This design was run with a modified .lib file in place of the original IHP SG13G2 PDK's. Gate delays, capacitances and power were changed (see the excerpt below), so these are not the results of the original IHP SG13G2. The PDK's .lef, .gds and wire RC files are unchanged.

<file path="config.mk">
export PLATFORM = ihp-sg13g2
export DESIGN_NAME = interrupt_ack_controller
export DESIGN_NICKNAME = d
export VERILOG_FILES = /design/src/rtl/interrupt_ack_controller.sv
export SDC_FILE = /design/constraint.sdc
export NUM_CORES = 1
export LEC_CHECK = 0
export BUFFER_PORTS_ARGS = -buffer_cell sg13g2_buf_2
export CORE_UTILIZATION = 45
export CTS_BUF_LIST = sg13g2_buf_4
export DETAILED_ROUTE_END_ITERATION = 16
export LIB_FILES = /design/modified/sg13g2_stdcell_typ_1p20V_25C.lib
export PLACE_DENSITY = 0.72
export SKIP_CTS_REPAIR_TIMING = 1
export SYNTH_ARGS = -nofsm -noshare
export SYNTH_HDL_FRONTEND = slang
export SYNTH_SLANG_ARGS = --single-unit
</file>
<file path="constraint.sdc">
create_clock -name clk -period 4.4 [get_ports clk]
set_input_delay 0.22 -clock clk [delete_from_list [all_inputs] [get_ports clk]]
set_output_delay 0.22 -clock clk [all_outputs]
set_load 0.01 [all_outputs]
</file>
<file path="src/rtl/interrupt_ack_controller.sv">
// Interrupt acknowledge controller: mask + priority resolution against the ISR,
// INT generation, two-pulse 8086 INTA sequence with vector drive, and EOI handling.
// Latency: INT one cycle after eligibility changes; vector on the bus one cycle after second INTA fall.
// Backpressure: none; the sequence advances only on INTA edges, and EOI pulses are applied immediately.
//
// Ports:
//   clk, reset             system clock, asynchronous active-high reset
//   interruptRequest       pending lines from the request register
//   interruptMask          1 = line masked
//   vectorBase             vector bits T7..T3
//   autoEOI                clear the ISR bit automatically at the end of the second INTA
//   nonSpecificEOI         clear the highest-priority ISR bit (one-cycle pulse)
//   specificEOI/eoiLevel   clear ISR[eoiLevel] (one-cycle pulse, wins over non-specific)
//   intaN                  INTA level, active-low, synchronous to clk
//   INT                    interrupt request to the CPU
//   clearInterruptRequest  one-hot, one-cycle clear back to the request register
//   inService              ISR contents
//   dataOut/dataOutEnable  vector byte and its bus drive enable
//
// Optional build macro INTERRUPT_ACK_ROTATE_PRIORITY_EN adds the rotateOnEOI input and a
// lowest-priority register so priority rotates on EOI; without it IR0 is always highest.

module interrupt_ack_controller #(
    parameter int NUM_IRQ        = 8,
    parameter int SPURIOUS_LEVEL = 7
) (
    input  logic       clk,
    input  logic       reset,
    input  logic [7:0] interruptRequest,
    input  logic [7:0] interruptMask,
    input  logic [4:0] vectorBase,
    input  logic       autoEOI,
    input  logic       nonSpecificEOI,
    input  logic       specificEOI,
    input  logic [2:0] eoiLevel,
`ifdef INTERRUPT_ACK_ROTATE_PRIORITY_EN
    input  logic       rotateOnEOI,
`endif
    input  logic       intaN,
    output logic       INT,
    output logic [7:0] clearInterruptRequest,
    output logic [7:0] inService,
    output logic [7:0] dataOut,
    output logic       dataOutEnable
);

    // The encoding below is hard-wired for eight lines.
    if (NUM_IRQ != 8) begin : g_num_irq_check
        $error("interrupt_ack_controller: NUM_IRQ must be 8");
    end

    localparam logic [2:0] SPUR_LVL = 3'(SPURIOUS_LEVEL);

    typedef enum logic [1:0] {
        IDLE   = 2'd0,
        ACK1   = 2'd1,
        WAIT2  = 2'd2,
        VECTOR = 2'd3
    } state_t;

    state_t     state_q;
    logic       prev_inta_q;
    logic       int_q;
    logic [7:0] clr_q;
    logic [7:0] isr_q, isr_d;
    logic [7:0] dout_q;
    logic       oe_q;
    logic [2:0] sel_q;
    logic       spurious_q;

    // Rotate a vector so that index 0 is the current highest-priority level.
    function automatic logic [7:0] rotate_vec(input logic [7:0] v, input logic [2:0] b);
        logic [7:0] r;
        for (int i = 0; i < 8; i++) begin
            r[i] = v[3'(b + 3'(i))];
        end
        return r;
    endfunction

    // Index of the lowest set bit (0 when the vector is empty; callers check for that).
    function automatic logic [2:0] first_set(input logic [7:0] v);
        logic [2:0] idx;
        idx = 3'd0;
        for (int i = 7; i >= 0; i--) begin
            if (v[i]) idx = 3'(i);
        end
        return idx;
    endfunction

    logic [2:0] base;       // level with the highest priority
    logic [7:0] pending, pend_rot, isr_rot;
    logic [2:0] pend_idx, isr_idx, cand, isr_top;
    logic       pend_any, isr_any, eligible;
    logic       fall_inta, rise_inta, auto_clear;

`ifdef INTERRUPT_ACK_ROTATE_PRIORITY_EN
    logic [2:0] lowest_q, lowest_d;
    assign base = lowest_q + 3'd1;
`else
    assign base = 3'd0;
`endif

    assign pending   = interruptRequest & ~interruptMask;
    assign pend_rot  = rotate_vec(pending, base);
    assign isr_rot   = rotate_vec(isr_q, base);
    assign pend_idx  = first_set(pend_rot);
    assign isr_idx   = first_set(isr_rot);
    assign pend_any  = |pending;
    assign isr_any   = |isr_q;
    assign cand      = base + pend_idx;
    assign isr_top   = base + isr_idx;
    // Fully nested: any in-service level at or above the candidate blocks it.
    assign eligible  = pend_any && (!isr_any || (pend_idx < isr_idx));

    assign fall_inta = prev_inta_q & ~intaN;
    assign rise_inta = ~prev_inta_q & intaN;
    assign auto_clear = (state_q == VECTOR) && rise_inta && autoEOI && !spurious_q;

    // ISR next state: all clears first, then the acknowledge set, so a freshly
    // acknowledged level is never lost to a coincident EOI.
    always_comb begin
        isr_d = isr_q;
        if (specificEOI) begin
            isr_d[eoiLevel] = 1'b0;
        end else if (nonSpecificEOI && isr_any) begin
            isr_d[isr_top] = 1'b0;
        end
        if (auto_clear) begin
            isr_d[sel_q] = 1'b0;
        end
        if ((state_q == IDLE) && fall_inta && int_q) begin
            isr_d[cand] = 1'b1;
        end
    end

`ifdef INTERRUPT_ACK_ROTATE_PRIORITY_EN
    always_comb begin
        lowest_d = lowest_q;
        if (rotateOnEOI && nonSpecificEOI && !specificEOI && isr_any) begin
            lowest_d = isr_top;
        end
        if (rotateOnEOI && auto_clear) begin
            lowest_d = sel_q;
        end
    end

    always_ff @(posedge clk or posedge reset) begin
        if (reset) lowest_q <= 3'd7;
        else       lowest_q <= lowest_d;
    end
`endif

    always_ff @(posedge clk or posedge reset) begin
        if (reset) begin
            state_q     <= IDLE;
            prev_inta_q <= 1'b1;
            int_q       <= 1'b0;
            clr_q       <= 8'h00;
            isr_q       <= 8'h00;
            dout_q      <= 8'h00;
            oe_q        <= 1'b0;
            sel_q       <= 3'd0;
            spurious_q  <= 1'b0;
        end else begin
            prev_inta_q <= intaN;
            isr_q       <= isr_d;
            clr_q       <= 8'h00;
            case (state_q)
                IDLE: begin
                    if (fall_inta) begin
                        state_q <= ACK1;
                        int_q   <= 1'b0;
                        if (int_q) begin
                            sel_q      <= cand;
                            clr_q      <= 8'b1 << cand;
                            spurious_q <= 1'b0;
                        end else begin
                            sel_q      <= SPUR_LVL;
                            spurious_q <= 1'b1;
                        end
                    end else begin
                        int_q <= eligible;
                    end
                end
                ACK1: begin
                    int_q <= 1'b0;
                    oe_q  <= 1'b0;
                    if (rise_inta) state_q <= WAIT2;
                end
                WAIT2: begin
                    int_q <= 1'b0;
                    if (fall_inta) begin
                        state_q <= VECTOR;
                        dout_q  <= {vectorBase, sel_q};
                        oe_q    <= 1'b1;
                    end
                end
                VECTOR: begin
                    int_q <= 1'b0;
                    if (rise_inta) begin
                        oe_q    <= 1'b0;
                        state_q <= IDLE;
                    end
                end
                default: begin
                    int_q   <= 1'b0;
                    state_q <= IDLE;
                end
            endcase
        end
    end

    assign INT                   = int_q;
    assign clearInterruptRequest = clr_q;
    assign inService             = isr_q;
    assign dataOut               = dout_q;
    assign dataOutEnable         = oe_q;

endmodule
</file>
<file path="ihp-sg13g2_excerpts/config.mk">
# Excerpt of ihp-sg13g2/config.mk
# The design's config.mk overrides what is set with ?=.
export DONT_USE_CELLS += \
sg13g2_lgcp_1 \
sg13g2_sighold \
sg13g2_slgcp_1 \
sg13g2_dfrbp_2
export IO_PLACER_V ?= Metal2
export IO_PLACER_H ?= Metal3
export MIN_ROUTING_LAYER    ?= Metal2
export MAX_ROUTING_LAYER    ?= Metal5
</file>
<file path="ihp-sg13g2_excerpts/tech.lef">
# Excerpt of ihp-sg13g2/lef/sg13g2_tech.lef
LAYER Metal2
  TYPE ROUTING ;
  DIRECTION VERTICAL ;
  PITCH 0.48 ;
  WIDTH 0.20 ;
END Metal2
LAYER Metal3
  TYPE ROUTING ;
  DIRECTION HORIZONTAL ;
  PITCH 0.42 ;
  WIDTH 0.20 ;
END Metal3
LAYER Metal4
  TYPE ROUTING ;
  DIRECTION VERTICAL ;
  PITCH 0.48 ;
  WIDTH 0.20 ;
END Metal4
LAYER Metal5
  TYPE ROUTING ;
  DIRECTION HORIZONTAL ;
  PITCH 0.42 ;
  WIDTH 0.20 ;
END Metal5
# Excerpt of ihp-sg13g2/lef/sg13g2_stdcell.lef
SITE CoreSite
  CLASS CORE ;
  SIZE 0.48 BY 3.78 ;
END CoreSite
</file>
<file path="ihp-sg13g2_excerpts/setRC.tcl">
# Excerpt of ihp-sg13g2/setRC.tcl
# Resistance in kohm and capacitance in pF, per um of wire. Final timing uses extracted values instead.
set_layer_rc -layer Metal2 -resistance 2.53519E-03 -capacitance 1.69121E-04
set_layer_rc -layer Metal3 -resistance 1.54329E-03 -capacitance 1.82832E-04
set_layer_rc -layer Metal4 -resistance 6.31424E-04 -capacitance 1.66454E-04
set_layer_rc -layer Metal5 -resistance 6.84051E-04 -capacitance 8.57431E-05
set_wire_rc -signal -resistance 2.07259E-03 -capacitance 1.73072E-04
set_wire_rc -clock -resistance 2.48603E-03 -capacitance 1.44812E-04
</file>
<file path="ihp-sg13g2_excerpts/modified/cells.lib">
/* modified .lib: these are not the original PDK's values */
/* An excerpt, not the whole library; the values are the modified ones that the flow read. Cells:
   for some kinds of gate, the type with the most instances after synthesis. It also covers part of
   the worst setup path after synthesis. Delay tables are given for some arcs of that path, cut to
   the rows and columns near its slews and loads. Of an arc's conditions, only those that set its
   delay on the path are kept. Further tables are examples, with their first few index points only.
   Other cells, attributes and tables are omitted. */
/* /design/modified/sg13g2_stdcell_typ_1p20V_25C.lib (modified) */
library (sg13g2_stdcell_typ_1p20V_25C) {
  delay_model : table_lookup;
  capacitive_load_unit (1,pf);
  leakage_power_unit : "1pW";
  time_unit : "1ns";
  voltage_unit : "1V";
  nom_voltage : 1.2;
  power_lut_template (POWER_7x7ds1) {
    variable_1 : input_transition_time;
    variable_2 : total_output_net_capacitance;
  }
  lu_table_template (TIMING_DELAY_7x7ds1) {
    variable_1 : input_net_transition;
    variable_2 : total_output_net_capacitance;
  }
  power_lut_template (passive_POWER_7x1ds1) {
    variable_1 : input_transition_time;
  }
  cell (sg13g2_a21oi_1) {
    area : 9.072;
    cell_leakage_power : 140.807;
    pin (Y) {
      direction : "output";
      function : "!((A1*A2)+B1)";
    }
    pin (A1) {
      direction : "input";
      capacitance : 0.00304406;
      rise_capacitance : 0.00301578;
      fall_capacitance : 0.00307234;
    }
    pin (A2) {
      direction : "input";
      capacitance : 0.00307998;
      rise_capacitance : 0.00312678;
      fall_capacitance : 0.00303319;
    }
    pin (B1) {
      direction : "input";
      capacitance : 0.00290707;
      rise_capacitance : 0.00297829;
      fall_capacitance : 0.00283587;
    }
  }
  cell (sg13g2_a22oi_1) {
    area : 10.8486;
    pin (Y) {
      direction : "output";
      function : "!((A1*A2)+(B1*B2))";
      timing () {
        related_pin : "A1";
        timing_sense : negative_unate;
        timing_type : combinational;
        when : "(A2 * B1)";
        cell_fall (TIMING_DELAY_7x7ds1) {
          index_1 ("0.3294, 0.6408");
          index_2 ("0.001, 0.0234");
          values ( \
            "0.17523, 0.390344", \
            "0.23136, 0.515711" \
          );
        }
      }
    }
    pin (A1) {
      direction : "input";
      capacitance : 0.00313465;
      rise_capacitance : 0.00311138;
      fall_capacitance : 0.00315792;
    }
    pin (A2) {
      direction : "input";
      capacitance : 0.00312665;
      rise_capacitance : 0.00317853;
      fall_capacitance : 0.00307477;
    }
    pin (B1) {
      direction : "input";
      capacitance : 0.00306825;
      rise_capacitance : 0.0032068;
      fall_capacitance : 0.00292971;
    }
    pin (B2) {
      direction : "input";
      capacitance : 0.00304554;
      rise_capacitance : 0.00310958;
      fall_capacitance : 0.00298152;
    }
  }
  cell (sg13g2_and2_1) {
    area : 9.072;
    cell_leakage_power : 108.712;
    pin (X) {
      direction : "output";
      function : "(A*B)";
      timing () {
        related_pin : "B";
        timing_sense : positive_unate;
        timing_type : combinational;
        cell_rise (TIMING_DELAY_7x7ds1) {
          index_1 ("0.0966, 0.174");
          index_2 ("0.001, 0.0234");
          values ( \
            "0.145548, 0.245122", \
            "0.17569, 0.276977" \
          );
        }
      }
    }
    pin (A) {
      direction : "input";
      capacitance : 0.00226288;
      rise_capacitance : 0.00226449;
      fall_capacitance : 0.00226126;
    }
    pin (B) {
      direction : "input";
      capacitance : 0.00225715;
      rise_capacitance : 0.00230465;
      fall_capacitance : 0.00220964;
    }
  }
  cell (sg13g2_buf_1) {
    area : 7.2576;
    cell_leakage_power : 158.856;
    pin (X) {
      direction : "output";
      function : "A";
      timing () {
        related_pin : "A";
        timing_sense : positive_unate;
        timing_type : combinational;
        cell_rise (TIMING_DELAY_7x7ds1) {
          index_1 ("0.0186, 0.0966, 0.174");
          index_2 ("0.001, 0.0234, 0.039");
          values ( \
            "0.0497009, 0.115315, 0.158891", \
            "0.0829743, 0.149228, 0.192875", \
            "0.103788, 0.170779, 0.214343" \
          );
        }
      }
    }
    pin (A) {
      direction : "input";
      capacitance : 0.00255763;
      rise_capacitance : 0.00259078;
      fall_capacitance : 0.00252448;
    }
  }
  cell (sg13g2_dfrbpq_1) {
    area : 48.9888;
    cell_leakage_power : 561.568;
    pin (Q) {
      direction : "output";
      function : "IQ";
      timing () {
        related_pin : "CLK";
        timing_sense : non_unate;
        timing_type : rising_edge;
        cell_rise (TIMING_DELAY_7x7ds1) {
          index_1 ("0.0186, 0.0966");
          index_2 ("0.001, 0.0234");
          values ( \
            "0.154749, 0.21934", \
            "0.191944, 0.257105" \
          );
        }
      }
    }
    pin (CLK) {
      direction : "input";
      capacitance : 0.0034898;
      rise_capacitance : 0.00374138;
      fall_capacitance : 0.00319628;
      internal_power () {
        rise_power (passive_POWER_7x1ds1) {
          index_1 ("0.0186, 0.0966, 0.174");
          values ( \
            "0.0165702, 0.0159907, 0.0160303" \
          );
        }
      }
    }
    pin (D) {
      direction : "input";
      capacitance : 0.00178872;
      rise_capacitance : 0.00177601;
      fall_capacitance : 0.00180145;
    }
    pin (RESET_B) {
      direction : "input";
      capacitance : 0.00640919;
      rise_capacitance : 0.0064217;
      fall_capacitance : 0.00639876;
    }
    ff (IQ,IQN) {
      clear : "RESET_B'";
      clocked_on : "CLK";
      next_state : "D";
    }
  }
  cell (sg13g2_inv_1) {
    area : 5.4432;
    cell_leakage_power : 76.8639;
    pin (Y) {
      direction : "output";
      function : "!(A)";
      timing () {
        related_pin : "A";
        timing_sense : negative_unate;
        timing_type : combinational;
        cell_rise (TIMING_DELAY_7x7ds1) {
          index_1 ("0.0186, 0.0966, 0.174");
          index_2 ("0.001, 0.0234, 0.039");
          values ( \
            "0.0312583, 0.129043, 0.194768", \
            "0.0605468, 0.193616, 0.26196", \
            "0.0751781, 0.244766, 0.32108" \
          );
        }
      }
    }
    pin (A) {
      direction : "input";
      capacitance : 0.00332624;
      rise_capacitance : 0.00338627;
      fall_capacitance : 0.00326622;
    }
  }
  cell (sg13g2_mux2_1) {
    area : 18.144;
    cell_leakage_power : 330.094;
    pin (X) {
      direction : "output";
      function : "(!S*A0)+(S*A1)";
      timing () {
        related_pin : "A0";
        timing_sense : positive_unate;
        timing_type : combinational;
        cell_rise (TIMING_DELAY_7x7ds1) {
          index_1 ("0.0186, 0.0966, 0.174");
          index_2 ("0.001, 0.0234");
          values ( \
            "0.12131, 0.229746", \
            "0.17584, 0.284787", \
            "0.212948, 0.323266" \
          );
        }
      }
      internal_power () {
        related_pin : "S";
        rise_power (POWER_7x7ds1) {
          index_1 ("0.0186, 0.0966, 0.174");
          index_2 ("0.001, 0.0234, 0.039");
          values ( \
            "0.0127075, 0.0132403, 0.0132788", \
            "0.0125796, 0.0130854, 0.0131672", \
            "0.0125359, 0.0129426, 0.0130289" \
          );
        }
      }
    }
    pin (A0) {
      direction : "input";
      capacitance : 0.00261372;
      rise_capacitance : 0.00265363;
      fall_capacitance : 0.0025738;
    }
    pin (A1) {
      direction : "input";
      capacitance : 0.00271153;
      rise_capacitance : 0.00275129;
      fall_capacitance : 0.00267178;
    }
    pin (S) {
      direction : "input";
      capacitance : 0.00474729;
      rise_capacitance : 0.00479079;
      fall_capacitance : 0.00470379;
    }
  }
  cell (sg13g2_nand2_1) {
    area : 7.2576;
    cell_leakage_power : 68.2463;
    pin (Y) {
      direction : "output";
      function : "!(A*B)";
    }
    pin (A) {
      direction : "input";
      capacitance : 0.0032611;
      rise_capacitance : 0.00330823;
      fall_capacitance : 0.00321397;
    }
    pin (B) {
      direction : "input";
      capacitance : 0.00336528;
      rise_capacitance : 0.00349851;
      fall_capacitance : 0.00323203;
    }
  }
  cell (sg13g2_nand2b_2) {
    area : 14.5152;
    pin (Y) {
      direction : "output";
      function : "!(!A_N*B)";
      timing () {
        related_pin : "A_N";
        timing_sense : positive_unate;
        timing_type : combinational;
        cell_rise (TIMING_DELAY_7x7ds1) {
          index_1 ("0.0186, 0.0966");
          index_2 ("0.001, 0.0468");
          values ( \
            "0.122221, 0.245214", \
            "0.193165, 0.31729" \
          );
        }
      }
    }
    pin (A_N) {
      direction : "input";
      capacitance : 0.00248564;
      rise_capacitance : 0.00252226;
      fall_capacitance : 0.00244903;
    }
    pin (B) {
      direction : "input";
      capacitance : 0.0063457;
      rise_capacitance : 0.00645047;
      fall_capacitance : 0.00624092;
    }
  }
  cell (sg13g2_nor2_1) {
    area : 7.2576;
    cell_leakage_power : 131.848;
    pin (Y) {
      direction : "output";
      function : "!(A+B)";
      timing () {
        related_pin : "A";
        timing_sense : negative_unate;
        timing_type : combinational;
        cell_rise (TIMING_DELAY_7x7ds1) {
          index_1 ("0.0186, 0.0966");
          index_2 ("0.001, 0.0234");
          values ( \
            "0.050757, 0.20923", \
            "0.0793888, 0.246888" \
          );
        }
      }
      internal_power () {
        related_pin : "B";
        rise_power (POWER_7x7ds1) {
          index_1 ("0.0186, 0.0966, 0.174");
          index_2 ("0.001, 0.0234");
          values ( \
            "0.00240467, 0.00285444", \
            "0.00231487, 0.00258177", \
            "0.00248076, 0.00255796" \
          );
        }
      }
    }
    pin (A) {
      direction : "input";
      capacitance : 0.00310149;
      rise_capacitance : 0.00307242;
      fall_capacitance : 0.00313056;
    }
    pin (B) {
      direction : "input";
      capacitance : 0.00297744;
      rise_capacitance : 0.00305263;
      fall_capacitance : 0.00290225;
    }
  }
  cell (sg13g2_o21ai_1) {
    area : 9.072;
    cell_leakage_power : 160.833;
    pin (Y) {
      direction : "output";
      function : "!((A1+A2)*B1)";
      timing () {
        related_pin : "A1";
        timing_sense : negative_unate;
        timing_type : combinational;
        cell_rise (TIMING_DELAY_7x7ds1) {
          index_1 ("0.0186, 0.0966, 0.174");
          index_2 ("0.001, 0.0234");
          values ( \
            "0.0922413, 0.308605", \
            "0.131581, 0.353324", \
            "0.15716, 0.391596" \
          );
        }
        cell_fall (TIMING_DELAY_7x7ds1) {
          index_1 ("0.0186, 0.0966");
          index_2 ("0.001, 0.0234");
          values ( \
            "0.0639529, 0.19511", \
            "0.101033, 0.243646" \
          );
        }
      }
    }
    pin (A1) {
      direction : "input";
      capacitance : 0.00397843;
      rise_capacitance : 0.00408773;
      fall_capacitance : 0.00386913;
    }
    pin (A2) {
      direction : "input";
      capacitance : 0.00394191;
      rise_capacitance : 0.0041625;
      fall_capacitance : 0.00372132;
    }
    pin (B1) {
      direction : "input";
      capacitance : 0.00378736;
      rise_capacitance : 0.00389355;
      fall_capacitance : 0.00368118;
    }
  }
  cell (sg13g2_or2_1) {
    area : 9.072;
    cell_leakage_power : 176.938;
    pin (X) {
      direction : "output";
      function : "(A+B)";
      timing () {
        related_pin : "A";
        timing_sense : positive_unate;
        timing_type : combinational;
        cell_rise (TIMING_DELAY_7x7ds1) {
          index_1 ("0.0186, 0.0966");
          index_2 ("0.001, 0.0234, 0.039");
          values ( \
            "0.0552394, 0.119894, 0.162459", \
            "0.0916598, 0.156827, 0.199444" \
          );
        }
      }
    }
    pin (A) {
      direction : "input";
      capacitance : 0.00249344;
      rise_capacitance : 0.00248389;
      fall_capacitance : 0.00250297;
    }
    pin (B) {
      direction : "input";
      capacitance : 0.00232009;
      rise_capacitance : 0.00237245;
      fall_capacitance : 0.00226772;
    }
  }
  cell (sg13g2_xnor2_1) {
    area : 14.5152;
    cell_leakage_power : 155.814;
    pin (Y) {
      direction : "output";
      function : "!(A^B)";
      timing () {
        related_pin : "A";
        timing_sense : non_unate;
        timing_type : combinational;
        cell_rise (TIMING_DELAY_7x7ds1) {
          index_1 ("0.0186, 0.0966");
          index_2 ("0.001, 0.0234, 0.039");
          values ( \
            "0.055484, 0.190143, 0.281874", \
            "0.0835766, 0.222955, 0.315057" \
          );
        }
      }
    }
    pin (A) {
      direction : "input";
      capacitance : 0.0047223;
      rise_capacitance : 0.00475018;
      fall_capacitance : 0.00469442;
    }
    pin (B) {
      direction : "input";
      capacitance : 0.00427418;
      rise_capacitance : 0.00429207;
      fall_capacitance : 0.00425629;
    }
  }
}
</file>
# results with the modified .lib
-- Cells and area after synthesis, for the excerpt's cell types
- cells by type (cell type ; number ; area of all instances (sq um)):
    dfrbpq_1 ; 33 ; 1616.6
    nor2_1 ; 20 ; 145.2
    o21ai_1 ; 13 ; 117.9
    nand2_1 ; 12 ; 87.1
    a21oi_1 ; 10 ; 90.7
    or2_1 ; 10 ; 90.7
    inv_1 ; 10 ; 54.4
    mux2_1 ; 8 ; 145.2
    and2_1 ; 4 ; 36.3
    nand2b_2 ; 2 ; 29.0
    buf_1 ; 2 ; 14.5
    xnor2_1 ; 1 ; 14.5
    a22oi_1 ; 1 ; 10.8
    types not in the excerpt (14) ; 54 ; 582.4
    total ; 180 ; 3035.5

-- Slew, load and delay along the worst setup path after synthesis
Ideal clock, no wire load.
- kind: input to register
- input arrival: 0.2200 ns
- arcs (cell type ; pins ; transitions ; input slew (ns) ; load (pF) ; arc delay (ns) ; output arrival (ns)):
    nand2b_2 ; A_N -> Y ; rise -> rise ; 0.0000 ; 0.0106 ; 0.1310 ; 0.3510
    o21ai_1 ; A1 -> Y ; rise -> fall ; 0.0699 ; 0.0058 ; 0.1178 ; 0.4687
    a221oi_1 ; B1 -> Y ; fall -> rise ; 0.0802 ; 0.0184 ; 0.3845 ; 0.8533
    a22oi_1 ; A1 -> Y ; rise -> fall ; 0.4142 ; 0.0039 ; 0.2205 ; 1.0738
    o21ai_1 ; A1 -> Y ; fall -> rise ; 0.1578 ; 0.0023 ; 0.1653 ; 1.2391
    and2_1 ; B -> X ; rise -> rise ; 0.1010 ; 0.0018 ; 0.1507 ; 1.3898
- arrival: 1.3898 ns
- required time: 4.2801 ns
- slack: 2.8903 ns

# results with the modified .lib
==> out/qor.csv <==
metric,value,unit
vias_per_cell,5.92,
final_common_cell,buf_2,
synthTopCellsByArea,"dfrbpq_1 (53%), mux2_1 (4.8%), nor2_1 (4.8%)",
vias,1499,
setup_violations,0,
stdcell_area,3720,um^2
grt_use_total,6.31,%
fin_crit_sh,38.7,%
tightest_slew,0.759,ns
final_cell_mix,"buf_2 (55), dfrbpq_1 (33), nor2_1 (20)",
root_buffer,buf_4,
cts.path.max_buffers,2,
setup_slack,2.70,ns
synthToLayoutAreaGrowth,22.5,%
p_per_area,296,nW/um^2
overflow,0,
register_area,1620,um^2
p_leak,171,nW
critical_path_class,reg -> reg,
die_h,117,um
slew_headroom,69.7,%
cts_sinks,33,
min_period,1.70,ns
taps,0,
final.setup.tns,0,ns
status,finished clean,
diodes,0,
grt_max_degree,9,
fin_worst_skew,0.00294,ns
startpoint_type,register,
start_util,46.9,%
ys_seq_area_share,53.3,%
dp.cells,237,
gp_congestion,0.556,
dieArea,13700,um^2
critPathRequiredTime,4.49,ns
maxCapViolCount,0,
firstDrtPassIters,4,
post_drt_wl_per_cell,23.7,um
clk_pin_slew_worst_paths,0.04,ns
drv_slew,0,
finalNonFillerCells,253,
cts_buffers,9,
rows,21,
avgSynthCellArea,16.9,um^2
route.detailed.drc,0,
fillerInstances,367,
drv_fanout,0,
cp-end-kind,register,
synthesis.area,3040,um^2
dpl_cell_area,3550,um^2
min_path_type,in -> reg,
worstPathMaxFanout,7,
syn-num-nets,210,
clk_latency,0.22,ns
grt_pass1_vias,1511,
total_power,1.10,mW
synth_top_area_share,53.3,%
drt_iter0_drc,88,
cts_tree,built,
hold_viol,0,
num-nets-final,278,
grt_pass1_wl,9570,um
synth_cell_types,27,
multi_input_area,1350,um^2
synth_warnings,1,
max_freq,587,MHz
synth-seq-cells,33,
pre_cts_slack,2.54,ns
critical_path_arrival,1.79,ns
io_buffers,55,
rsz0062_at_grt,false,
synthCells,180,
h-tree-depth,3,
core,6480,um^2
antenna_found_initial,0,
netlist.top_cell.by_area,dfrbpq_1,
die_w,117,um
vdd_drop_max,1.67,mV
drt_wl_total,5990,um
hpwl,4750,um
io_pins,56,
drive_above_1_share,27.7,%
drtAntennaViolNets,0,
==> area by class of cell <==
type / instances / area share [%]
clock buffer: 9 / 3.51
clock inverter: 7 / 1.02
inverter: 10 / 1.46
multi-input combinational: 135 / 36.3
sequential: 33 / 43.5
timing repair buffer: 59 / 14.2
==> synth_stat cells (all sizes together) <==
library cell   n
a221oi         6
buf            2
nor2          21
nand3b         2
a21o           2
nor4           6
mux2           8
xnor2          1
nand4          3
inv           10
nand2b        11
o21ai         13
or4            1
or2           10
a21oi         10
nor3           4
a22oi          1
and2           4
nand3          7
nor2b         12
or3            1
dfrbpq        33
nand2         12
==> worst max-delay path: stages (launching register included) <==
cell      delay [ns]
dfrbpq_1        0.24
nor4_2          0.35
and2_1          0.35
nand3_1         0.27
nor2_1          0.17
nand2b_1        0.19
==> where the power goes <==
part,switching (mW),internal (mW)
registers,0.0320,0.729
logic,0.0628,0.0908
clock network,0.0810,0.103
==> path summary, 6_finish.rpt <==
kind	slack (ns)	endpoint	depth (start not counted)	from
max	2.70	inService[4]	5	state_q[1]
min	0.16	prev_inta_q	2	intaN
max reg2reg	2.70	inService[4]	5	state_q[1]
min reg2reg	0.34	spurious_q	2	spurious_q
max in group asynchronous	3.12	inService[4]	5	reset
min in group asynchronous	0.41	dataOut[4]	2	reset
==> flip-flops by register name, indices dropped and copies added, names as in the netlist <==
register and count:
clearInterruptRequest 8, INT 1, state_q 2, inService 8, dataOutEnable 1, sel_q 3
dataOut 8, spurious_q 1, prev_inta_q 1
==> cell families (layout without fill, tap and decap cells) <==
family                    after synthesis  in the layout  synth area share [%]
AOI/OAI and AO/OA                      32             32                  10.9
and+or+nand+nor                        94             94                  28.3
DFF                                    33             33                  53.3
muxes                                   8              8                  4.78
buffers and inverters                  12             85                  2.27
xor gates and xnor gates                1              1                 0.478
==> through the flow <==
stage	hold WS (ns)	utilization, %
floorplan	0.282	-
global placement	0.321	54.8
detailed placement	0.335	54.8
CTS	0.156	57.4
global route	0.156	57.4
finish	0.164	57.4
==> layer usage <==
layer | routed length [um] | global-route usage, %
Metal3 | 2750 | 10.3
Metal4 | 98 | 0
Metal5 | 0 | 0
Metal2 | 3140 | 15.6
Note: power is estimated with default switching activity, not from simulation.
